$ cat src/rtl/kb_axi4lite_slave_regs.sv
// AXI4-Lite responder with NUM_REGS 32-bit registers. Read-only slots mirror
// ro_data_i; every bus output is a flop. Write and read paths are independent.
module kb_axi4lite_slave_regs #(
  parameter int unsigned          NUM_REGS  = 8,
  parameter logic [NUM_REGS-1:0]  RO_MASK   = 8'h80,
  parameter logic [31:0]          RESET_VAL = 32'h0
) (
  input  logic                     ACLK,
  input  logic                     ARESETn,
  input  logic [31:0]              AWADDR,
  input  logic [2:0]               AWPROT,
  input  logic                     AWVALID,
  output logic                     AWREADY,
  input  logic [31:0]              WDATA,
  input  logic [3:0]               WSTRB,
  input  logic                     WVALID,
  output logic                     WREADY,
  output logic [1:0]               BRESP,
  output logic                     BVALID,
  input  logic                     BREADY,
  input  logic [31:0]              ARADDR,
  input  logic [2:0]               ARPROT,
  input  logic                     ARVALID,
  output logic                     ARREADY,
  output logic [31:0]              RDATA,
  output logic [1:0]               RRESP,
  output logic                     RVALID,
  input  logic                     RREADY,
  output logic [32*NUM_REGS-1:0]   reg_o,
  input  logic [32*NUM_REGS-1:0]   ro_data_i,
  output logic [NUM_REGS-1:0]      wr_pulse_o
);

  localparam logic [31:0] ADDR_LIMIT = 32'(4 * NUM_REGS);
  localparam logic [1:0]  RESP_OKAY  = 2'b00;
  localparam logic [1:0]  RESP_SLVERR = 2'b10;

  typedef enum logic {WR_IDLE, WR_RESP} wr_state_t;
  typedef enum logic {RD_IDLE, RD_RESP} rd_state_t;

  wr_state_t wr_state, wr_state_d;
  rd_state_t rd_state, rd_state_d;

  logic        aw_held, aw_held_d, w_held, w_held_d;
  logic [31:0] awaddr_q, awaddr_d, wdata_q, wdata_d;
  logic [3:0]  wstrb_q, wstrb_d;
  logic        awready_d, wready_d, bvalid_d, arready_d, rvalid_d;
  logic [1:0]  bresp_d, rresp_d;
  logic [31:0] rdata_d;
  logic [NUM_REGS-1:0] wr_pulse_d;
  logic [31:0] regs_q [NUM_REGS];
  logic [31:0] regs_d [NUM_REGS];
  logic        wr_rw_hit;

  logic unused_prot;
  assign unused_prot = ^{AWPROT, ARPROT};

  // Pack register storage onto the flat output bus.
  for (genvar g = 0; g < NUM_REGS; g++) begin : g_pack
    assign reg_o[32*g +: 32] = regs_q[g];
  end

  // Write path next-state: independent AW/W capture, commit once both are held.
  always_comb begin
    wr_state_d = wr_state;
    aw_held_d  = aw_held;
    w_held_d   = w_held;
    awaddr_d   = awaddr_q;
    wdata_d    = wdata_q;
    wstrb_d    = wstrb_q;
    awready_d  = AWREADY;
    wready_d   = WREADY;
    bvalid_d   = BVALID;
    bresp_d    = BRESP;
    wr_pulse_d = '0;
    regs_d     = regs_q;
    wr_rw_hit  = 1'b0;
    if (awaddr_q < ADDR_LIMIT) begin
      for (int unsigned i = 0; i < NUM_REGS; i++) begin
        if (awaddr_q[5:2] == 4'(i) && !RO_MASK[i]) wr_rw_hit = 1'b1;
      end
    end
    case (wr_state)
      WR_IDLE: begin
        if (aw_held && w_held) begin
          if (wr_rw_hit) begin
            for (int unsigned i = 0; i < NUM_REGS; i++) begin
              if (awaddr_q[5:2] == 4'(i)) begin
                wr_pulse_d[i] = 1'b1;
                for (int unsigned b = 0; b < 4; b++) begin
                  if (wstrb_q[b]) regs_d[i][8*b +: 8] = wdata_q[8*b +: 8];
                end
              end
            end
            bresp_d = RESP_OKAY;
          end else begin
            bresp_d = RESP_SLVERR;
          end
          bvalid_d   = 1'b1;
          aw_held_d  = 1'b0;
          w_held_d   = 1'b0;
          awready_d  = 1'b0;
          wready_d   = 1'b0;
          wr_state_d = WR_RESP;
        end else begin
          if (AWVALID && AWREADY) begin
            awaddr_d  = AWADDR;
            aw_held_d = 1'b1;
            awready_d = 1'b0;
          end else begin
            awready_d = !aw_held;
          end
          if (WVALID && WREADY) begin
            wdata_d  = WDATA;
            wstrb_d  = WSTRB;
            w_held_d = 1'b1;
            wready_d = 1'b0;
          end else begin
            wready_d = !w_held;
          end
        end
      end
      WR_RESP: begin
        if (BREADY) begin
          bvalid_d   = 1'b0;
          awready_d  = 1'b1;
          wready_d   = 1'b1;
          wr_state_d = WR_IDLE;
        end
      end
      default: wr_state_d = WR_IDLE;
    endcase
  end

  // Write path state and registered outputs.
  always_ff @(posedge ACLK or negedge ARESETn) begin
    if (!ARESETn) begin
      wr_state   <= WR_IDLE;
      aw_held    <= 1'b0;
      w_held     <= 1'b0;
      awaddr_q   <= '0;
      wdata_q    <= '0;
      wstrb_q    <= '0;
      AWREADY    <= 1'b0;
      WREADY     <= 1'b0;
      BVALID     <= 1'b0;
      BRESP      <= '0;
      wr_pulse_o <= '0;
      for (int unsigned i = 0; i < NUM_REGS; i++) regs_q[i] <= RESET_VAL;
    end else begin
      wr_state   <= wr_state_d;
      aw_held    <= aw_held_d;
      w_held     <= w_held_d;
      awaddr_q   <= awaddr_d;
      wdata_q    <= wdata_d;
      wstrb_q    <= wstrb_d;
      AWREADY    <= awready_d;
      WREADY     <= wready_d;
      BVALID     <= bvalid_d;
      BRESP      <= bresp_d;
      wr_pulse_o <= wr_pulse_d;
      regs_q     <= regs_d;
    end
  end

  // Read path next-state: data sampled from current (pre-commit) register values.
  always_comb begin
    rd_state_d = rd_state;
    arready_d  = ARREADY;
    rvalid_d   = RVALID;
    rdata_d    = RDATA;
    rresp_d    = RRESP;
    case (rd_state)
      RD_IDLE: begin
        if (ARVALID && ARREADY) begin
          rdata_d = '0;
          rresp_d = RESP_SLVERR;
          if (ARADDR < ADDR_LIMIT) begin
            rresp_d = RESP_OKAY;
            for (int unsigned i = 0; i < NUM_REGS; i++) begin
              if (ARADDR[5:2] == 4'(i)) rdata_d = RO_MASK[i] ? ro_data_i[32*i +: 32] : regs_q[i];
            end
          end
          rvalid_d   = 1'b1;
          arready_d  = 1'b0;
          rd_state_d = RD_RESP;
        end else begin
          arready_d = 1'b1;
        end
      end
      RD_RESP: begin
        if (RREADY) begin
          rvalid_d   = 1'b0;
          arready_d  = 1'b1;
          rd_state_d = RD_IDLE;
        end
      end
      default: rd_state_d = RD_IDLE;
    endcase
  end

  // Read path state and registered outputs.
  always_ff @(posedge ACLK or negedge ARESETn) begin
    if (!ARESETn) begin
      rd_state <= RD_IDLE;
      ARREADY  <= 1'b0;
      RVALID   <= 1'b0;
      RDATA    <= '0;
      RRESP    <= '0;
    end else begin
      rd_state <= rd_state_d;
      ARREADY  <= arready_d;
      RVALID   <= rvalid_d;
      RDATA    <= rdata_d;
      RRESP    <= rresp_d;
    end
  end

endmodule

$ cat config.mk
export PLATFORM = ihp-sg13g2
export DESIGN_NAME = kb_axi4lite_slave_regs
export DESIGN_NICKNAME = d
export VERILOG_FILES = /design/src/rtl/kb_axi4lite_slave_regs.sv
export SDC_FILE = /design/constraint.sdc
export NUM_CORES = 1
export LEC_CHECK = 0
export BUFFER_PORTS_ARGS = -buffer_cell sg13g2_buf_2
export CORE_MARGIN = 20
export CORE_UTILIZATION = 54
export CTS_BUF_LIST = sg13g2_buf_4
export CTS_CLUSTER_SIZE = 4
export DETAILED_ROUTE_END_ITERATION = 16
export PLACE_DENSITY = 0.89
export RECOVER_POWER = 100
export SLEW_MARGIN = 20
export SYNTH_ARGS = -nofsm -noshare
export SYNTH_HDL_FRONTEND = slang
export SYNTH_SLANG_ARGS = --single-unit
$ cat constraint.sdc
create_clock -name ACLK -period 2.91 [get_ports ACLK]
set_clock_uncertainty 0.1 [all_clocks]
set_input_delay 0.1455 -clock ACLK [delete_from_list [all_inputs] [get_ports ACLK]]
set_output_delay 0.1455 -clock ACLK [all_outputs]
set_load 0.02 [all_outputs]
$ cat ihp-sg13g2_excerpts/config.mk
# From ihp-sg13g2/config.mk (excerpt)
# A value set with ?= is a default, which the design's own settings replace.
export DONT_USE_CELLS += \
sg13g2_lgcp_1 \
sg13g2_sighold \
sg13g2_slgcp_1 \
sg13g2_dfrbp_2
export IO_PLACER_V ?= Metal2
export IO_PLACER_H ?= Metal3
export CORE_MARGIN ?= 17.5
export PLACE_DENSITY ?= 0.65
export MIN_ROUTING_LAYER    ?= Metal2
export MAX_ROUTING_LAYER    ?= Metal5
$ cat ihp-sg13g2_excerpts/tech.lef
# From ihp-sg13g2/lef/sg13g2_tech.lef (excerpt)
LAYER Metal2
  TYPE ROUTING ;
  DIRECTION VERTICAL ;
  PITCH 0.48 ;
  WIDTH 0.20 ;
END Metal2
LAYER Metal3
  TYPE ROUTING ;
  DIRECTION HORIZONTAL ;
  PITCH 0.42 ;
  WIDTH 0.20 ;
END Metal3
LAYER Metal4
  TYPE ROUTING ;
  DIRECTION VERTICAL ;
  PITCH 0.48 ;
  WIDTH 0.20 ;
END Metal4
LAYER Metal5
  TYPE ROUTING ;
  DIRECTION HORIZONTAL ;
  PITCH 0.42 ;
  WIDTH 0.20 ;
END Metal5
# From ihp-sg13g2/lef/sg13g2_stdcell.lef (excerpt)
SITE CoreSite
  CLASS CORE ;
  SIZE 0.48 BY 3.78 ;
END CoreSite
$ cat ihp-sg13g2_excerpts/setRC.tcl
# From ihp-sg13g2/setRC.tcl (excerpt)
# Resistance in kohm and capacitance in pF, per um of wire. Final timing uses extracted values instead.
set_layer_rc -layer Metal2 -resistance 2.53519E-03 -capacitance 1.69121E-04
set_layer_rc -layer Metal3 -resistance 1.54329E-03 -capacitance 1.82832E-04
set_layer_rc -layer Metal4 -resistance 6.31424E-04 -capacitance 1.66454E-04
set_layer_rc -layer Metal5 -resistance 6.84051E-04 -capacitance 8.57431E-05
set_wire_rc -signal -resistance 2.07259E-03 -capacitance 1.73072E-04
set_wire_rc -clock -resistance 2.48603E-03 -capacitance 1.44812E-04
$ cat ihp-sg13g2_excerpts/cells.lib
/* An excerpt, not the whole library; the values are those that the flow read. It holds, for a
   selection of cell families, the type with the most instances after synthesis of the first run.
   Some cells of the worst setup path after synthesis of the first run are included. Delay tables
   are given for some arcs of that path, cut to the rows and columns near its slews and loads. Of an
   arc's conditions, only those that set its delay on the path are kept. The other tables are
   samples, cut to their first index points. Everything else is left out. */
/* ihp-sg13g2/lib/sg13g2_stdcell_typ_1p20V_25C.lib */
library (sg13g2_stdcell_typ_1p20V_25C) {
  delay_model : table_lookup;
  capacitive_load_unit (1,pf);
  leakage_power_unit : "1pW";
  time_unit : "1ns";
  voltage_unit : "1V";
  input_threshold_pct_fall : 50;
  input_threshold_pct_rise : 50;
  nom_temperature : 25;
  nom_voltage : 1.2;
  output_threshold_pct_fall : 50;
  output_threshold_pct_rise : 50;
  slew_lower_threshold_pct_fall : 20;
  slew_lower_threshold_pct_rise : 20;
  slew_upper_threshold_pct_fall : 80;
  slew_upper_threshold_pct_rise : 80;
  operating_conditions (sg13g2_stdcell_typ_1p20V_25C) {
    process : 1;
    temperature : 25;
    voltage : 1.2;
  }
  lu_table_template (TIMING_DELAY_7x7ds1) {
    variable_1 : input_net_transition;
    variable_2 : total_output_net_capacitance;
  }
  power_lut_template (passive_POWER_7x1ds1) {
    variable_1 : input_transition_time;
  }
  cell (sg13g2_buf_1) {
    area : 7.2576;
    cell_leakage_power : 110.317;
    pin (X) {
      direction : "output";
      function : "A";
    }
    pin (A) {
      direction : "input";
      capacitance : 0.00226339;
      rise_capacitance : 0.00229273;
      fall_capacitance : 0.00223405;
    }
  }
  cell (sg13g2_buf_2) {
    area : 9.072;
    pin (X) {
      direction : "output";
      function : "A";
      timing () {
        related_pin : "A";
        timing_sense : positive_unate;
        timing_type : combinational;
        cell_rise (TIMING_DELAY_7x7ds1) {
          index_1 ("0.0186, 0.0966, 0.174, 0.3294");
          index_2 ("0.001, 0.0468, 0.078");
          values ( \
            "0.0560683, 0.126202, 0.169967", \
            "0.0935084, 0.164723, 0.20844", \
            "0.117733, 0.190429, 0.234213", \
            "0.152792, 0.229717, 0.272788" \
          );
        }
        cell_fall (TIMING_DELAY_7x7ds1) {
          index_1 ("0.0186, 0.0966");
          index_2 ("0.001, 0.0468, 0.078");
          values ( \
            "0.0610477, 0.122568, 0.157706", \
            "0.0973287, 0.160149, 0.195372" \
          );
        }
      }
    }
    pin (A) {
      direction : "input";
      capacitance : 0.00261926;
      rise_capacitance : 0.002663;
      fall_capacitance : 0.00257552;
    }
  }
  cell (sg13g2_dfrbpq_1) {
    area : 48.9888;
    cell_leakage_power : 510.516;
    pin (Q) {
      direction : "output";
      function : "IQ";
      timing () {
        related_pin : "CLK";
        timing_sense : non_unate;
        timing_type : rising_edge;
        cell_fall (TIMING_DELAY_7x7ds1) {
          index_1 ("0.0186, 0.0966");
          index_2 ("0.001, 0.0234");
          values ( \
            "0.154285, 0.209118", \
            "0.191894, 0.246853" \
          );
        }
      }
    }
    pin (CLK) {
      direction : "input";
      capacitance : 0.00276968;
      rise_capacitance : 0.00296935;
      fall_capacitance : 0.00253673;
      internal_power () {
        rise_power (passive_POWER_7x1ds1) {
          index_1 ("0.0186, 0.0966, 0.174");
          values ( \
            "0.0110468, 0.0106605, 0.0106869" \
          );
        }
      }
    }
    pin (D) {
      direction : "input";
      capacitance : 0.00141962;
      rise_capacitance : 0.00140953;
      fall_capacitance : 0.00142972;
    }
    pin (RESET_B) {
      direction : "input";
      capacitance : 0.00508666;
      rise_capacitance : 0.00509659;
      fall_capacitance : 0.00507838;
    }
    ff (IQ,IQN) {
      clear : "RESET_B'";
      clocked_on : "CLK";
      next_state : "D";
    }
  }
  cell (sg13g2_mux2_1) {
    area : 18.144;
    cell_leakage_power : 246.339;
    pin (X) {
      direction : "output";
      function : "(!S*A0)+(S*A1)";
      timing () {
        related_pin : "S";
        timing_sense : negative_unate;
        timing_type : combinational;
        when : "(A0 * !A1)";
        cell_rise (TIMING_DELAY_7x7ds1) {
          index_1 ("0.0186, 0.0966");
          index_2 ("0.001, 0.0234");
          values ( \
            "0.115562, 0.184804", \
            "0.148863, 0.218209" \
          );
        }
      }
    }
    pin (A0) {
      direction : "input";
      capacitance : 0.00278055;
      rise_capacitance : 0.00282301;
      fall_capacitance : 0.00273808;
    }
    pin (A1) {
      direction : "input";
      capacitance : 0.00288461;
      rise_capacitance : 0.0029269;
      fall_capacitance : 0.00284232;
    }
    pin (S) {
      direction : "input";
      capacitance : 0.00505031;
      rise_capacitance : 0.00509659;
      fall_capacitance : 0.00500403;
    }
  }
  cell (sg13g2_nand4_1) {
    area : 10.8864;
    pin (Y) {
      direction : "output";
      function : "!(A*B*C*D)";
      timing () {
        related_pin : "C";
        timing_sense : negative_unate;
        timing_type : combinational;
        cell_fall (TIMING_DELAY_7x7ds1) {
          index_1 ("0.0186, 0.0966");
          index_2 ("0.001, 0.0234, 0.039");
          values ( \
            "0.0791897, 0.257114, 0.379621", \
            "0.10484, 0.287102, 0.410026" \
          );
        }
      }
      timing () {
        related_pin : "D";
        timing_sense : negative_unate;
        timing_type : combinational;
        cell_fall (TIMING_DELAY_7x7ds1) {
          index_1 ("0.0966, 0.174, 0.3294");
          index_2 ("0.001, 0.0234, 0.039");
          values ( \
            "0.108794, 0.289985, 0.412895", \
            "0.1265, 0.313436, 0.436884", \
            "0.15249, 0.354015, 0.480567" \
          );
        }
      }
    }
    pin (A) {
      direction : "input";
      capacitance : 0.00287103;
      rise_capacitance : 0.00290247;
      fall_capacitance : 0.00283958;
    }
    pin (B) {
      direction : "input";
      capacitance : 0.00301034;
      rise_capacitance : 0.00310698;
      fall_capacitance : 0.00291369;
    }
    pin (C) {
      direction : "input";
      capacitance : 0.00302907;
      rise_capacitance : 0.00313842;
      fall_capacitance : 0.00291972;
    }
    pin (D) {
      direction : "input";
      capacitance : 0.00299934;
      rise_capacitance : 0.00312127;
      fall_capacitance : 0.00287742;
    }
  }
  cell (sg13g2_nor4_1) {
    area : 10.8864;
    pin (Y) {
      direction : "output";
      function : "!(A+B+C+D)";
      timing () {
        related_pin : "C";
        timing_sense : negative_unate;
        timing_type : combinational;
        cell_rise (TIMING_DELAY_7x7ds1) {
          index_1 ("0.0186, 0.0966");
          index_2 ("0.001, 0.0234");
          values ( \
            "0.0976314, 0.364548", \
            "0.121566, 0.390387" \
          );
        }
      }
    }
    pin (A) {
      direction : "input";
      capacitance : 0.00298675;
      rise_capacitance : 0.0029524;
      fall_capacitance : 0.00302109;
    }
    pin (B) {
      direction : "input";
      capacitance : 0.003003;
      rise_capacitance : 0.00299387;
      fall_capacitance : 0.00301212;
    }
    pin (C) {
      direction : "input";
      capacitance : 0.00297233;
      rise_capacitance : 0.00298617;
      fall_capacitance : 0.00295848;
    }
    pin (D) {
      direction : "input";
      capacitance : 0.00283259;
      rise_capacitance : 0.00292446;
      fall_capacitance : 0.00274073;
    }
  }
}
# The excerpt's cells in the synthesized netlist of the first run
synth_cells_by_type:
  columns: ["cell", "count", "total_area_um2"]
  rows:
  - ["dfrbpq_1", 340, 16656.2]
  - ["mux2_1", 319, 5787.9]
  - ["buf_1", 121, 878.2]
  - ["buf_2", 27, 244.9]
  - ["nand4_1", 19, 206.8]
  - ["nor4_1", 12, 130.6]
  - ["other types (23)", 376, 3824.5]
  - ["total", 1214, 27729.2]

# Worst setup path after synthesis of the first run, arc by arc
# No wires, ideal clock.
synth_launch:
  path_kind: "flip-flop to flip-flop"
  launch_clock_arrival_ns: 0.0000
synth_path_arcs:
  columns: ["cell", "arc", "edges", "in_slew_ns", "output_load_pF", "cell_delay_ns", "out_arrival_ns"]
  rows:
  - ["dfrbpq_1", "CLK to Q", "rise to fall", 0.0000, 0.0177, 0.1862, 0.1862]
  - ["nor4_1", "C to Y", "fall to rise", 0.0624, 0.0031, 0.1365, 0.3227]
  - ["nand4_1", "D to Y", "rise to fall", 0.1183, 0.0079, 0.1700, 0.4927]
  - ["nor4_2", "C to Y", "fall to rise", 0.1334, 0.0080, 0.1657, 0.6584]
  - ["buf_2", "A to X", "rise to rise", 0.1381, 0.0313, 0.1542, 0.8125]
  - ["nand4_1", "C to Y", "rise to fall", 0.0766, 0.0026, 0.1110, 0.9235]
  - ["buf_2", "A to X", "fall to fall", 0.0831, 0.0400, 0.1444, 1.0679]
  - ["mux2_1", "S to X", "fall to rise", 0.0730, 0.0014, 0.1400, 1.2079]
synth_path_end:
  arrival_time_ns: 1.2079
  required_time_ns: 2.6910
  slack_ns: 1.4831

==> report_table.html, run 1 <==
<table>
<tr><th>Metric</th><th>Value</th></tr>
<tr><th colspan="2">Placed design</th></tr>
<tr><td>Placed wire-length estimate</td><td>around 60 mm</td></tr>
<tr><td>Final Wtd Congestion</td><td>0.616</td></tr>
<tr><td>Port buffer count</td><td>slightly above 400</td></tr>
<tr><td>Pre-CTS setup slack</td><td>0.800 ns</td></tr>
<tr><th colspan="2">Yosys</th></tr>
<tr><td>Synth area leader</td><td>dfrbpq_1</td></tr>
<tr><td>Proportion of synthesized chip area in sequential cells</td><td>60.1%</td></tr>
<tr><td>Number of unique standard cell types used by synthesis</td><td>29</td></tr>
<tr><td>Yosys Warn Count</td><td>1</td></tr>
<tr><td>Synth cell count leaders</td><td>340 x dfrbpq_1, 319 x mux2_1, 121 x buf_1</td></tr>
<tr><td>Commonest register cell after synthesis</td><td>dfrbpq_1</td></tr>
<tr><td>Post-synth design cell area</td><td>~28000 um2</td></tr>
<tr><td>Synthesized flop and latch total</td><td>340</td></tr>
<tr><td>Synthesized area per cell</td><td>roughly 23 um2</td></tr>
<tr><td>Most common cell in the netlist</td><td>dfrbpq_1</td></tr>
<tr><td>Top cells by area, synth</td><td>dfrbpq_1 60%, mux2_1 21%, a22oi_1 4.0%</td></tr>
<tr><td>Gate count of the mapped netlist</td><td>about 1200</td></tr>
<tr><td>Post-synth top area share</td><td>between 60 and 70%</td></tr>
<tr><th colspan="2">Hold path</th></tr>
<tr><td>Hold/Removal Path Class</td><td>in2reg</td></tr>
<tr><th colspan="2">Critical path</th></tr>
<tr><td>Critical path class</td><td>reg2reg</td></tr>
<tr><td>CP endpoint kind</td><td>flip-flop</td></tr>
<tr><td>Startpoint type of the worst setup path</td><td>flip-flop</td></tr>
<tr><td>Worst-path fanout max</td><td>8</td></tr>
<tr><td>Data arrival time at the worst-slack endpoint</td><td>between 2 and 2.5 ns</td></tr>
<tr><td>Worst path required time</td><td>3.12 ns</td></tr>
<tr><th colspan="2">Layout</th></tr>
<tr><td>Fraction of layout cells with a size suffix above 1</td><td>13.3%</td></tr>
<tr><td>Area growth, synth to finish</td><td>23.1%</td></tr>
<tr><td>Final layout net count</td><td>roughly 2200</td></tr>
<tr><td>Count of antenna diodes in the layout</td><td>0</td></tr>
<tr><th colspan="2">STA</th></tr>
<tr><td>Max_slew headroom</td><td>76.4%</td></tr>
<tr><td>Highest achievable clock rate</td><td>approximately 450 MHz</td></tr>
<tr><td>Tcrit/Tclk final</td><td>76.5%</td></tr>
<tr><td>Slew Viols, Final</td><td>0</td></tr>
<tr><td>TNS Setup</td><td>0 ns</td></tr>
<tr><td>Count of final setup violators</td><td>0</td></tr>
<tr><td>Hold Vio Cnt, Final</td><td>0</td></tr>
<tr><td>Least-Margin Pin Slew</td><td>approximately 0.59 ns</td></tr>
<tr><td>RSZ-0062 raised after global routing</td><td>no</td></tr>
<tr><td>Pins over their fanout limit</td><td>1</td></tr>
<tr><td>Slack of the critical path</td><td>0.684 ns</td></tr>
<tr><td>Minimum period implied by the final worst setup slack</td><td>2.23 ns</td></tr>
<tr><th colspan="2">Global routing</th></tr>
<tr><td>GRT Residual Overflow</td><td>0</td></tr>
<tr><td>Initial antenna violation count</td><td>0</td></tr>
<tr><td>Pin count of the biggest net entering global routing</td><td>17</td></tr>
<tr><td>Number of global-route vias before repair</td><td>12706</td></tr>
<tr><td>Combined global-route utilization of all metal layers</td><td>14.7%</td></tr>
<tr><td>Global-route wire length before repair</td><td>approximately 120 mm</td></tr>
<tr><th colspan="2">Power and ir drop</th></tr>
<tr><td>Worst-case vdd ir drop</td><td>8.64 mV</td></tr>
<tr><td>Total power per unit cell area</td><td>331 nW/um2</td></tr>
<tr><td>Total leakage power</td><td>approximately 1.3 uW</td></tr>
<tr><th colspan="2">Floorplanning</th></tr>
<tr><td>Die height</td><td>about 270 um</td></tr>
<tr><td>Effective utilization at floorplan</td><td>between 50% and 60%</td></tr>
<tr><td>Area of the die</td><td>between 70000 and 80000 um2</td></tr>
<tr><td>Area inside the core boundary</td><td>around 50000 um2</td></tr>
<tr><td>Die X-Extent</td><td>267 um</td></tr>
<tr><td>Row Count</td><td>59</td></tr>
<tr><td>Boundary Pins</td><td>about 670</td></tr>
<tr><td>Num tapcells</td><td>0</td></tr>
<tr><th colspan="2">Clocking</th></tr>
<tr><td>Clock Pin Slew Worst Setup and Hold Paths</td><td>0.04 ns</td></tr>
<tr><td>Clock network latency to the later pin of the worst-skew pair</td><td>approximately 0.45 ns</td></tr>
<tr><td>Setup Fix Bufs, Post-CTS</td><td>0</td></tr>
<tr><td>H-tree depth reported by CTS</td><td>4</td></tr>
<tr><td>Inserted Clock Buffers</td><td>~100</td></tr>
<tr><td>Post-cts sizing count</td><td>0</td></tr>
<tr><td>Bufs on Longest Clock Path</td><td>3</td></tr>
<tr><td>Clock sinks</td><td>340</td></tr>
<tr><td>Clock tree from TritonCTS</td><td>done</td></tr>
<tr><td>Cell at the root of the clock tree</td><td>buf_4</td></tr>
<tr><th colspan="2">Flow run</th></tr>
<tr><td>Max-cap violations</td><td>0</td></tr>
<tr><th colspan="2">Drt</th></tr>
<tr><td>Vias post-DR</td><td>approximately 13000</td></tr>
<tr><td>Drt total wl</td><td>around 82 mm</td></tr>
<tr><td>Avg WL per Cell</td><td>44.5 um</td></tr>
<tr><td>Number of remaining DRC errors</td><td>0</td></tr>
<tr><td>Number of nets with antenna violations after routing</td><td>0</td></tr>
<tr><td>Metal4 wire len</td><td>about 5.5 mm</td></tr>
<tr><td>Metal3 routed wirelength</td><td>35.4 mm</td></tr>
<tr><td>1st-pass router iterations</td><td>5</td></tr>
<tr><td>Via density per instance</td><td>roughly 6.9</td></tr>
<tr><td>Wl on Metal2</td><td>about 41 mm</td></tr>
<tr><td>First DRT Iteration DRCs</td><td>a little over 900</td></tr>
<tr><th colspan="2">Status</th></tr>
<tr><td>Violated checks</td><td>fanout limit</td></tr>
<tr><td>Result of the run</td><td>complete, but fails checks</td></tr>
</table>
## metrics by stage
step	std cells	total power [uW]	hold WS, ns	cell area [um2]	utilization [%]
final	1851	11300	0.0464	34100	67.7
after global routing	1851	11600	0.0166	34100	67.7
after CTS	1848	11200	0.000947	34600	68.6
after detailed placement	1643	8580	0.177	31400	62.4
after global placement	1643	8500	0.173	31400	62.4
after floorplan	1248	8160	0.119	28000	-
## state kept, by name, summed over array words and instances, names as in the netlist
signal,flops
RDATA,32
RRESP,1
BRESP,1
RVALID,1
ARREADY,1
aw_held,1
w_held,1
reg_o,224
BVALID,1
rd_state,1
AWREADY,1
wdata_q,32
wr_state,1
wr_pulse_o,7
wstrb_q,4
awaddr_q,30
WREADY,1
## worst paths after layout
path | from | to | slack (ns) | depth (start not counted)
setup / recovery | awaddr_q[31]$_DFFE_PN0P_ | reg_o[131]$_DFFE_PN0P_ | 0.68 | 7
hold / removal | ARADDR[15] | RRESP[1]$_DFFE_PN0P_ | 0.05 | 5
setup reg to reg | awaddr_q[31]$_DFFE_PN0P_ | reg_o[131]$_DFFE_PN0P_ | 0.68 | 7
hold reg to reg | RDATA[8]$_DFFE_PN0P_ | RDATA[8]$_DFFE_PN0P_ | 0.18 | 2
max in group asynchronous | ARESETn | reg_o[87]$_DFFE_PN0P_ | 1.31 | 6
min in group asynchronous | ARESETn | reg_o[203]$_DFFE_PN0P_ | 0.45 | 3
## logic make-up after synthesis
logic type,share of synthesized area (%)
flops,60.1
other cells,0.0262
mux,21.3
buf+inv,4.80
simple gates,7.98
compound gates,5.84
## critical path: stages (launching register included)
cell and delay (ns):
dfrbpq_1 0.20, nor4_1 0.22, nand4_1 0.23, nor4_2 0.43, buf_1 0.25, nand4_1 0.14, buf_1 0.31, mux2_1 0.21
## cells in the final DEF, fill, tap and decap left out, types with 19 or more instances in the layout
master         instances
a22oi_1              102
o21ai_1               42
nor2_1                23
dlygate4sd3_1         95
dfrbpq_1             340
buf_1                424
nand4_1               19
mux2_1               319
nand2_1               46
nand2b_1              41
tielo                 35
buf_4                113
buf_2                131
## final cells by class
cell class / instances / area, um2
tie: 35 / 254
inverter: 6 / 32.7
fill: 2254 / 16300
multi-input combinational: 707 / 9740
timing repair buffer: 650 / 5820
clock buffer: 113 / 1640
sequential: 340 / 16700
## power by group
| part | switching (uW) | internal, uW |
|---|---|---|
| registers | 473 | 7020 |
| clock network | 1230 | 1410 |
| logic | 580 | 592 |
## metal layers
metal   part of all wire, %  vias to the layer above  GRT usage, %
Metal3                   43                      652          22.4
Metal1                    -                     5856             -
Metal4                  6.7                        7          1.37
Metal2                   50                     6240          36.6
Metal5                 0.10                        -             0
## what timing repair did
item / 4_1_cts / 5_1_grt
hold buffers: 92 / 3
endpoints found under the setup margin: 0 / 0
hold endpoints to repair: 91 / 7
(Power assumes the default switching activity.)
==> inputs of run 2 (changes only) <==
- CORE_UTILIZATION: 54 -> 45
- PLACE_DENSITY: 0.89 -> 0.79
- clock period: 2.91 -> 1.8 ns (I/O delays scaled with it)
==> report_table.html, run 2 (synthesized netlist as in run 1, its figures left out) <==
<table>
<tr><th>Metric</th><th>Value</th></tr>
<tr><th colspan="2">Power and ir drop</th></tr>
<tr><td>Overall Power</td><td>18300 uW (+62%)</td></tr>
<tr><td>Combinational group share of total power</td><td>10.7% (+0.3 points)</td></tr>
<tr><td>Total power per unit cell area</td><td>521 nW/um2 (+57%)</td></tr>
<tr><td>Worst-case vdd ir drop</td><td>7.56 mV (-12%)</td></tr>
<tr><td>Internal power consumption</td><td>14700 uW (+63%)</td></tr>
<tr><td>Portion of total power attributed to sequential cells</td><td>66.0% (-0.2 points)</td></tr>
<tr><td>P_sw</td><td>3670 uW (+61%)</td></tr>
<tr><td>Total leakage power</td><td>1.81 uW (+44%)</td></tr>
<tr><td>Fraction of power spent switching nets</td><td>20.0% (-0.18 points)</td></tr>
<tr><td>Clock power frac</td><td>23.2% (-0.2 points)</td></tr>
<tr><th colspan="2">STA</th></tr>
<tr><td>RSZ-0062 raised after global routing</td><td>yes</td></tr>
<tr><td>Minimum period implied by the final worst setup slack</td><td>1.68 ns (-0.542 ns)</td></tr>
<tr><td>Slack of the critical path</td><td>0.116 ns (-0.568 ns)</td></tr>
<tr><td>Tcrit/Tclk final</td><td>93.5% (+17 points)</td></tr>
<tr><td>Hold Vio Cnt, Final</td><td>0 (unchanged)</td></tr>
<tr><td>Max_slew headroom</td><td>77.1% (+0.74 points)</td></tr>
<tr><td>Least-Margin Pin Slew</td><td>0.574 ns (-0.0185 ns)</td></tr>
<tr><td>Slew Viols, Final</td><td>0 (unchanged)</td></tr>
<tr><td>Count of final setup violators</td><td>0 (unchanged)</td></tr>
<tr><td>Pins over their fanout limit</td><td>1 (unchanged)</td></tr>
<tr><td>Highest achievable clock rate</td><td>594 MHz (+32%)</td></tr>
<tr><th colspan="2">Global routing</th></tr>
<tr><td>Number of global-route vias before repair</td><td>12798 (+0.72%)</td></tr>
<tr><td>Combined global-route utilization of all metal layers</td><td>12.7% (-2.0 points)</td></tr>
<tr><td>Pin count of the biggest net entering global routing</td><td>17 (unchanged)</td></tr>
<tr><td>Global-route wire length before repair</td><td>117 mm (+0.41%)</td></tr>
<tr><td>Initial antenna violation count</td><td>0 (unchanged)</td></tr>
<tr><td>GRT Residual Overflow</td><td>0 (unchanged)</td></tr>
<tr><th colspan="2">Floorplanning</th></tr>
<tr><td>Num tapcells</td><td>0 (unchanged)</td></tr>
<tr><td>Die X-Extent</td><td>288 um (+8.1%)</td></tr>
<tr><td>Area inside the core boundary</td><td>59900 um2 (+19%)</td></tr>
<tr><td>Die height</td><td>288 um (+8.1%)</td></tr>
<tr><td>Effective utilization at floorplan</td><td>46.3% (-8.7 points)</td></tr>
<tr><td>Boundary Pins</td><td>674 (unchanged)</td></tr>
<tr><td>Area of the die</td><td>83100 um2 (+17%)</td></tr>
<tr><td>Row Count</td><td>64 (+8.5%)</td></tr>
<tr><th colspan="2">Layout</th></tr>
<tr><td>Number of flip-flops under the largest register name</td><td>224 (unchanged)</td></tr>
<tr><td>Area growth, synth to finish</td><td>26.9%</td></tr>
<tr><td>Fraction of layout cells with a size suffix above 1</td><td>21.3% (+7.9 points)</td></tr>
<tr><td>Final layout net count</td><td>2258 (+2.1%)</td></tr>
<tr><td>Post-route cell area</td><td>35200 um2 (+3.1%)</td></tr>
<tr><td>Final cell count without fillers</td><td>1900 (+2.6%)</td></tr>
<tr><td>Final Util</td><td>58.7% (-9.0 points)</td></tr>
<tr><td>Most common cell after layout, fill and taps aside</td><td>dfrbpq_1</td></tr>
<tr><td>Highest-count cells in the layout ignoring fill and taps</td><td>339 x dfrbpq_1, 319 x mux2_1, 305 x buf_1</td></tr>
<tr><td>Count of antenna diodes in the layout</td><td>0 (unchanged)</td></tr>
<tr><td>Number of fillers in the final layout</td><td>2970 (+32%)</td></tr>
<tr><th colspan="2">Placed design</th></tr>
<tr><td>Pre-CTS setup slack</td><td>0.0204 ns (-0.780 ns)</td></tr>
<tr><td>Cell area after placement</td><td>32000 um2 (+1.7%)</td></tr>
<tr><td>Final Wtd Congestion</td><td>0.613 (-0.47%)</td></tr>
<tr><td>Port buffer count</td><td>404 (unchanged)</td></tr>
<tr><td>Placed wire-length estimate</td><td>61.5 mm (+2.2%)</td></tr>
<tr><td>Placed instance count</td><td>1673 (+1.8%)</td></tr>
<tr><th colspan="2">Drt</th></tr>
<tr><td>First DRT Iteration DRCs</td><td>958 (+4.5%)</td></tr>
<tr><td>Vias post-DR</td><td>12436 (-2.5%)</td></tr>
<tr><td>Metal4 wire len</td><td>3.94 mm (-28%)</td></tr>
<tr><td>Via density per instance</td><td>6.55 (-5.0%)</td></tr>
<tr><td>Metal3 routed wirelength</td><td>37.1 mm (+4.9%)</td></tr>
<tr><td>Number of remaining DRC errors</td><td>0 (unchanged)</td></tr>
<tr><td>Top sig layer</td><td>Metal5</td></tr>
<tr><td>1st-pass router iterations</td><td>4 (-1)</td></tr>
<tr><td>Wl on Metal2</td><td>42.0 mm (+1.3%)</td></tr>
<tr><td>Avg WL per Cell</td><td>43.8 um (-1.7%)</td></tr>
<tr><td>Number of nets with antenna violations after routing</td><td>0 (unchanged)</td></tr>
<tr><td>Drt total wl</td><td>83.1 mm (+0.89%)</td></tr>
<tr><th colspan="2">Critical path</th></tr>
<tr><td>Worst-path fanout max</td><td>8 (unchanged)</td></tr>
<tr><td>Critical path class</td><td>reg2reg</td></tr>
<tr><td>Data arrival time at the worst-slack endpoint</td><td>1.89 ns (-0.54 ns)</td></tr>
<tr><td>Family with the most delay on the worst path</td><td>simple AND/OR/NAND/NOR gates</td></tr>
<tr><td>CP endpoint kind</td><td>flip-flop</td></tr>
<tr><td>Worst path required time</td><td>2.01 ns (-1.11 ns)</td></tr>
<tr><td>Slowest cell on the critical path</td><td>dfrbpq_1</td></tr>
<tr><td>Startpoint type of the worst setup path</td><td>flip-flop</td></tr>
<tr><td>Worst Path Buf+Inv</td><td>3 (+1)</td></tr>
<tr><td>Delay of the slowest cell on the worst path</td><td>0.20 ns (-0.23 ns)</td></tr>
<tr><td>Critical Path, Cell by Cell</td><td>nor4_2 -&gt; nand4_1 -&gt; nor4_2 -&gt; buf_8 -&gt; buf_2 -&gt; nand4_1 -&gt; buf_8 -&gt; mux2_1</td></tr>
<tr><th colspan="2">Clocking</th></tr>
<tr><td>Inserted Clock Buffers</td><td>103 (+0.98%)</td></tr>
<tr><td>Cell at the root of the clock tree</td><td>buf_4</td></tr>
<tr><td>Clock tree from TritonCTS</td><td>done</td></tr>
<tr><td>H-tree depth reported by CTS</td><td>4 (unchanged)</td></tr>
<tr><td>Bufs on Longest Clock Path</td><td>3 (unchanged)</td></tr>
<tr><td>Clock Pin Slew Worst Setup and Hold Paths</td><td>0.04 ns (about the same)</td></tr>
<tr><td>Clock sinks</td><td>340 (unchanged)</td></tr>
<tr><td>Clock network latency to the later pin of the worst-skew pair</td><td>0.45 ns (about the same)</td></tr>
<tr><th colspan="2">Status</th></tr>
<tr><td>Result of the run</td><td>complete, but fails checks</td></tr>
<tr><td>Violated checks</td><td>fanout limit</td></tr>
<tr><th colspan="2">Flow run</th></tr>
<tr><td>Max-cap violations</td><td>0 (unchanged)</td></tr>
<tr><th colspan="2">Hold path</th></tr>
<tr><td>Hold/Removal Path Class</td><td>in2reg</td></tr>
</table>
run 2: area by class of cell:
| cell class | count | area, um2 | area share, % |
|---|---|---|---|
| Inverter | 6 | 32.7 | 0.0928 |
| Tie cell | 35 | 254 | 0.722 |
| Timing Repair Buffer | 696 | 6800 | 19.3 |
| Sequential cell | 340 | 16700 | 47.3 |
| Clock buffer | 113 | 1640 | 4.66 |
| Multi-Input combinational cell | 707 | 9790 | 27.8 |
| Clock inverter | 3 | 18.1 | 0.0516 |
run 2: worst register-to-register path: cells and delay by family, from the launching register on:
kind                   cells  stage delay, ns
AND/OR/NAND/NOR            4            0.71
buffers and inverters      3            0.40
flip-flops                 1            0.20
multiplexers               1            0.15
run 2: what timing repair did:
item / in CTS / in global routing
hold buffers: 106 / 4
endpoints found under the setup margin: 0 / 194
endpoints found under the hold margin: 103 / 2
setup buffers: 0 / 1
resized for setup: 0 / 13
run 2: power by group through the flow:
| stage | logic [uW] | clock network [uW] | registers [uW] |
|---|---|---|---|
| 6_report | 1970 | 4260 | 12100 |
| 3_5_place_dp | 1750 | 0 | 12200 |
| 3_3_place_gp | 1710 | 0 | 12100 |
| 2_1_floorplan | 1530 | 0 | 11700 |
| 4_1_cts | 1930 | 4220 | 12000 |
| 5_1_grt | 2130 | 4560 | 12200 |
run 2: final timing paths:
path / endpoint / slack, ns / from / cells past startpoint
worst max register to register: reg_o[161]$_DFFE_PN0P_ / 0.12 / awaddr_q[21]$_DFFE_PN0P_ / 8
worst max-delay path: reg_o[161]$_DFFE_PN0P_ / 0.12 / awaddr_q[21]$_DFFE_PN0P_ / 8
worst min register to register: RDATA[10]$_DFFE_PN0P_ / 0.18 / RDATA[10]$_DFFE_PN0P_ / 2
worst min-delay path: RDATA[30]$_DFFE_PN0P_ / 0.04 / ro_data_i[254] / 5
max in group asynchronous: reg_o[36]$_DFFE_PN0P_ / 0.75 / ARESETn / 4
min in group asynchronous: reg_o[190]$_DFFE_PN0P_ / 0.20 / ARESETn / 2
run 2: stage by stage:
step           hold slack [ns]  TNS [ns]
5_1_grt                0.00782   -0.0408
3_5_place_dp             0.159         0
2_1_floorplan           0.0638         0
3_3_place_gp             0.157         0
4_1_cts                0.00498         0
6_report                0.0362         0
run 2: metal layers:
| metal | vias to the layer above | GRT usage [%] |
|---|---|---|
| Metal5 | - | 0 |
| Metal3 | 443 | 20.3 |
| Metal1 | 5957 | - |
| Metal2 | 6028 | 31.0 |
| Metal4 | 8 | 0.749 |
==> inputs of run 3 (changes only) <==
- BUFFER_PORTS_ARGS: -buffer_cell sg13g2_buf_2 -> -buffer_cell sg13g2_buf_4
- CORE_UTILIZATION: 45 -> 54
- PLACE_DENSITY: 0.79 -> 0.89
- RECOVER_POWER: 100 -> 25
- clock period: 1.8 -> 2 ns (I/O delays scaled with it)
==> report_table.html, run 3 (synthesized netlist as in run 1, its figures left out) <==
<table>
<tr><th>Metric</th><th>Value</th></tr>
<tr><th colspan="2">Hold path</th></tr>
<tr><td>Hold/Removal Path Class</td><td>in2reg</td></tr>
<tr><td>Sink of the worst hold path</td><td>RDATA[7]$_DFFE_PN0P_</td></tr>
<tr><td>Hold Path Cell Cnt</td><td>6 (+1)</td></tr>
<tr><td>Worst Hold Launch</td><td>ro_data_i[231]</td></tr>
<tr><th colspan="2">Floorplanning</th></tr>
<tr><td>Row Count</td><td>59 (-7.8%)</td></tr>
<tr><td>Effective utilization at floorplan</td><td>55.0% (+8.7 points)</td></tr>
<tr><td>Die height</td><td>267 um (-7.5%)</td></tr>
<tr><td>Area inside the core boundary</td><td>50400 um2 (-16%)</td></tr>
<tr><td>Num tapcells</td><td>0 (unchanged)</td></tr>
<tr><td>Boundary Pins</td><td>674 (unchanged)</td></tr>
<tr><td>Die X-Extent</td><td>267 um (-7.5%)</td></tr>
<tr><td>Area of the die</td><td>71100 um2 (-14%)</td></tr>
<tr><th colspan="2">Power and ir drop</th></tr>
<tr><td>Total power per unit cell area</td><td>445 nW/um2 (-15%)</td></tr>
<tr><td>Worst-case vdd ir drop</td><td>10.2 mV (+34%)</td></tr>
<tr><td>Combinational group share of total power</td><td>10.9% (+0.2 points)</td></tr>
<tr><td>Clock power frac</td><td>23.3% (about the same)</td></tr>
<tr><td>Fraction of power spent switching nets</td><td>20.2% (+0.19 points)</td></tr>
<tr><td>P_sw</td><td>3350 uW (-8.7%)</td></tr>
<tr><td>Total leakage power</td><td>1.19 uW (-34%)</td></tr>
<tr><td>Portion of total power attributed to sequential cells</td><td>65.8% (-0.2 points)</td></tr>
<tr><td>Internal power consumption</td><td>13200 uW (-9.8%)</td></tr>
<tr><th colspan="2">Critical path</th></tr>
<tr><td>Worst-path fanout max</td><td>8 (unchanged)</td></tr>
<tr><td>CP endpoint kind</td><td>flip-flop</td></tr>
<tr><td>Startpoint type of the worst setup path</td><td>flip-flop</td></tr>
<tr><td>Slowest cell on the critical path</td><td>dfrbpq_1</td></tr>
<tr><td>Worst r2r src</td><td>awaddr_q[5]$_DFFE_PN0P_</td></tr>
<tr><td>Length in cells of the worst reg-to-reg path</td><td>8 (unchanged)</td></tr>
<tr><td>Worst path required time</td><td>2.22 ns (+0.21 ns)</td></tr>
<tr><td>Critical path class</td><td>reg2reg</td></tr>
<tr><td>R2r setup slk</td><td>0.09 ns (-0.02 ns)</td></tr>
<tr><td>Data arrival time at the worst-slack endpoint</td><td>2.12 ns (+0.23 ns)</td></tr>
<tr><td>Endpoint of the most critical register-to-register path</td><td>reg_o[166]$_DFFE_PN0P_</td></tr>
<tr><td>Critical Path, Cell by Cell</td><td>nor4_2 -&gt; nand4_1 -&gt; nor4_2 -&gt; buf_2 -&gt; buf_1 -&gt; nand4_1 -&gt; buf_8 -&gt; mux2_1</td></tr>
<tr><td>Delay of the slowest cell on the worst path</td><td>0.26 ns (+0.06 ns)</td></tr>
<tr><th colspan="2">Clocking</th></tr>
<tr><td>Clock network latency to the later pin of the worst-skew pair</td><td>0.44 ns (about the same)</td></tr>
<tr><td>Clock Pin Slew Worst Setup and Hold Paths</td><td>0.04 ns (about the same)</td></tr>
<tr><td>Inserted Clock Buffers</td><td>102 (-0.97%)</td></tr>
<tr><td>H-tree depth reported by CTS</td><td>4 (unchanged)</td></tr>
<tr><td>Bufs on Longest Clock Path</td><td>3 (unchanged)</td></tr>
<tr><td>Clock sinks</td><td>340 (unchanged)</td></tr>
<tr><td>Clock tree from TritonCTS</td><td>done</td></tr>
<tr><td>Cell at the root of the clock tree</td><td>buf_4</td></tr>
<tr><th colspan="2">Placed design</th></tr>
<tr><td>Placed wire-length estimate</td><td>61.6 mm (+0.17%)</td></tr>
<tr><td>Port buffer count</td><td>404 (unchanged)</td></tr>
<tr><td>Final Wtd Congestion</td><td>0.615 (+0.21%)</td></tr>
<tr><td>Placed instance count</td><td>1657 (-0.96%)</td></tr>
<tr><td>Pre-CTS setup slack</td><td>0.0316 ns (+0.0111 ns)</td></tr>
<tr><th colspan="2">Drt</th></tr>
<tr><td>Metal4 wire len</td><td>5.34 mm (+35%)</td></tr>
<tr><td>First DRT Iteration DRCs</td><td>1058 (+10%)</td></tr>
<tr><td>Avg WL per Cell</td><td>45.3 um (+3.6%)</td></tr>
<tr><td>Drt total wl</td><td>85.0 mm (+2.3%)</td></tr>
<tr><td>Number of remaining DRC errors</td><td>0 (unchanged)</td></tr>
<tr><td>Wl on Metal2</td><td>43.4 mm (+3.3%)</td></tr>
<tr><td>1st-pass router iterations</td><td>5 (+1)</td></tr>
<tr><td>Metal3 routed wirelength</td><td>36.1 mm (-2.7%)</td></tr>
<tr><td>Number of nets with antenna violations after routing</td><td>0 (unchanged)</td></tr>
<tr><td>Via density per instance</td><td>6.88 (+5.1%)</td></tr>
<tr><td>Vias post-DR</td><td>12910 (+3.8%)</td></tr>
<tr><th colspan="2">Layout</th></tr>
<tr><td>Most common cell after layout, fill and taps aside</td><td>buf_4</td></tr>
<tr><td>Area growth, synth to finish</td><td>34.3%</td></tr>
<tr><td>Number of fillers in the final layout</td><td>1892 (-36%)</td></tr>
<tr><td>Fraction of layout cells with a size suffix above 1</td><td>29.9% (+8.6 points)</td></tr>
<tr><td>Highest-count cells in the layout ignoring fill and taps</td><td>519 x buf_4, 340 x dfrbpq_1, 319 x mux2_1</td></tr>
<tr><td>Count of antenna diodes in the layout</td><td>0 (unchanged)</td></tr>
<tr><td>Final cell count without fillers</td><td>1876 (-1.3%)</td></tr>
<tr><td>Final Util</td><td>73.9% (+15 points)</td></tr>
<tr><td>Final layout net count</td><td>2236 (-0.97%)</td></tr>
<tr><td>Number of flip-flops under the largest register name</td><td>224 (unchanged)</td></tr>
<tr><th colspan="2">STA</th></tr>
<tr><td>Slew Viols, Final</td><td>0 (unchanged)</td></tr>
<tr><td>TNS Setup</td><td>0 ns (unchanged)</td></tr>
<tr><td>Pins over their fanout limit</td><td>1 (unchanged)</td></tr>
<tr><td>Slack of the critical path</td><td>0.0942 ns (-0.0223 ns)</td></tr>
<tr><td>Hold Vio Cnt, Final</td><td>0 (unchanged)</td></tr>
<tr><td>Least-Margin Pin Slew</td><td>0.414 ns (-0.160 ns)</td></tr>
<tr><td>Worst hold margin</td><td>0.0419 ns (+0.00571 ns)</td></tr>
<tr><td>Tcrit/Tclk final</td><td>95.3% (+1.8 points)</td></tr>
<tr><td>Highest achievable clock rate</td><td>525 MHz (-12%)</td></tr>
<tr><td>Max_slew headroom</td><td>83.5% (+6.4 points)</td></tr>
<tr><td>Minimum period implied by the final worst setup slack</td><td>1.91 ns (+0.222 ns)</td></tr>
<tr><td>Count of final setup violators</td><td>0 (unchanged)</td></tr>
<tr><th colspan="2">Global routing</th></tr>
<tr><td>Combined global-route utilization of all metal layers</td><td>15.2% (+2.4 points)</td></tr>
<tr><td>Global-route wire length before repair</td><td>119 mm (+2.2%)</td></tr>
<tr><td>Initial antenna violation count</td><td>0 (unchanged)</td></tr>
<tr><td>Number of global-route vias before repair</td><td>12947 (+1.2%)</td></tr>
<tr><td>Pin count of the biggest net entering global routing</td><td>17 (unchanged)</td></tr>
<tr><td>GRT Residual Overflow</td><td>0 (unchanged)</td></tr>
<tr><th colspan="2">Status</th></tr>
<tr><td>Violated checks</td><td>fanout limit</td></tr>
<tr><td>Result of the run</td><td>complete, but fails checks</td></tr>
<tr><th colspan="2">Flow run</th></tr>
<tr><td>Max-cap violations</td><td>0 (unchanged)</td></tr>
</table>
## run 3: cell types whose count changed in the layout (fill, tap and decap cells not counted), moves of 3 or more
cell	delta
dlygate4sd3_1	-7
buf_4	+385
nor4_1	+3
nor4_2	-3
buf_2	-218
buf_1	-176
buf_8	-5
## run 3: critical path, delay by kind of cell (launching register included)
family	cells	cell delay [ns]
flops	1	0.26
buf+inv	3	0.44
simple gates	4	0.82
mux	1	0.15
## run 3: final cells by class
cell class / count / area [um2] / share of cell area, %
clock buffer: 113 / 1640 / 4.40
inverter: 6 / 32.7 / 0.0877
multi-input combinational: 707 / 9750 / 26.2
sequential: 340 / 16700 / 44.7
tie: 35 / 254 / 0.682
timing repair buffer: 675 / 8910 / 23.9
## run 3: repair_timing
action / CTS / global route
setup buffers: 0 / 3
endpoints found under the hold margin: 106 / 3
setup endpoints to repair: 0 / 125
hold buffers: 100 / 3
resized for setup: 0 / 9
## run 3: worst max-delay path by stage
stage	cells after the start	from	endpoint	slack (ns)
6_report	8	awaddr_q[5]$_DFFE_PN0P_	reg_o[166]$_DFFE_PN0P_	0.09
3_5_place_dp	8	awaddr_q[31]$_DFFE_PN0P_	reg_o[166]$_DFFE_PN0P_	0.03
4_1_cts	8	awaddr_q[31]$_DFFE_PN0P_	reg_o[166]$_DFFE_PN0P_	0.009
3_3_place_gp	8	awaddr_q[8]$_DFFE_PN0P_	reg_o[210]$_DFFE_PN0P_	0.14
2_1_floorplan	7	awaddr_q[5]$_DFFE_PN0P_	reg_o[176]$_DFFE_PN0P_	0.57
5_1_grt	8	awaddr_q[5]$_DFFE_PN0P_	reg_o[133]$_DFFE_PN0P_	-0.008
## run 3: power groups by stage
stage / sequential, uW / combinational [uW] / clock [uW]
final: 10900 / 1810 / 3870
after global routing: 11000 / 1920 / 4100
after CTS: 10900 / 1750 / 3790
after detailed placement: 11000 / 1600 / 0
after global placement: 10900 / 1550 / 0
after floorplan: 10500 / 1380 / 0
## run 3: through the flow
stage / total power [uW] / instance area, um2
after global routing: 17000 / 37200
after floorplan: 11900 / 28000
after CTS: 16400 / 37200
final: 16600 / 37200
after detailed placement: 12600 / 33900
after global placement: 12500 / 33900
## run 3: layer usage
metal,up-vias,track usage (%),share of wire [%]
Metal4,10,0.969,6.3
Metal2,6360,38.5,51
Metal1,5901,-,-
Metal5,-,0.125,0.22
Metal3,639,22.8,42
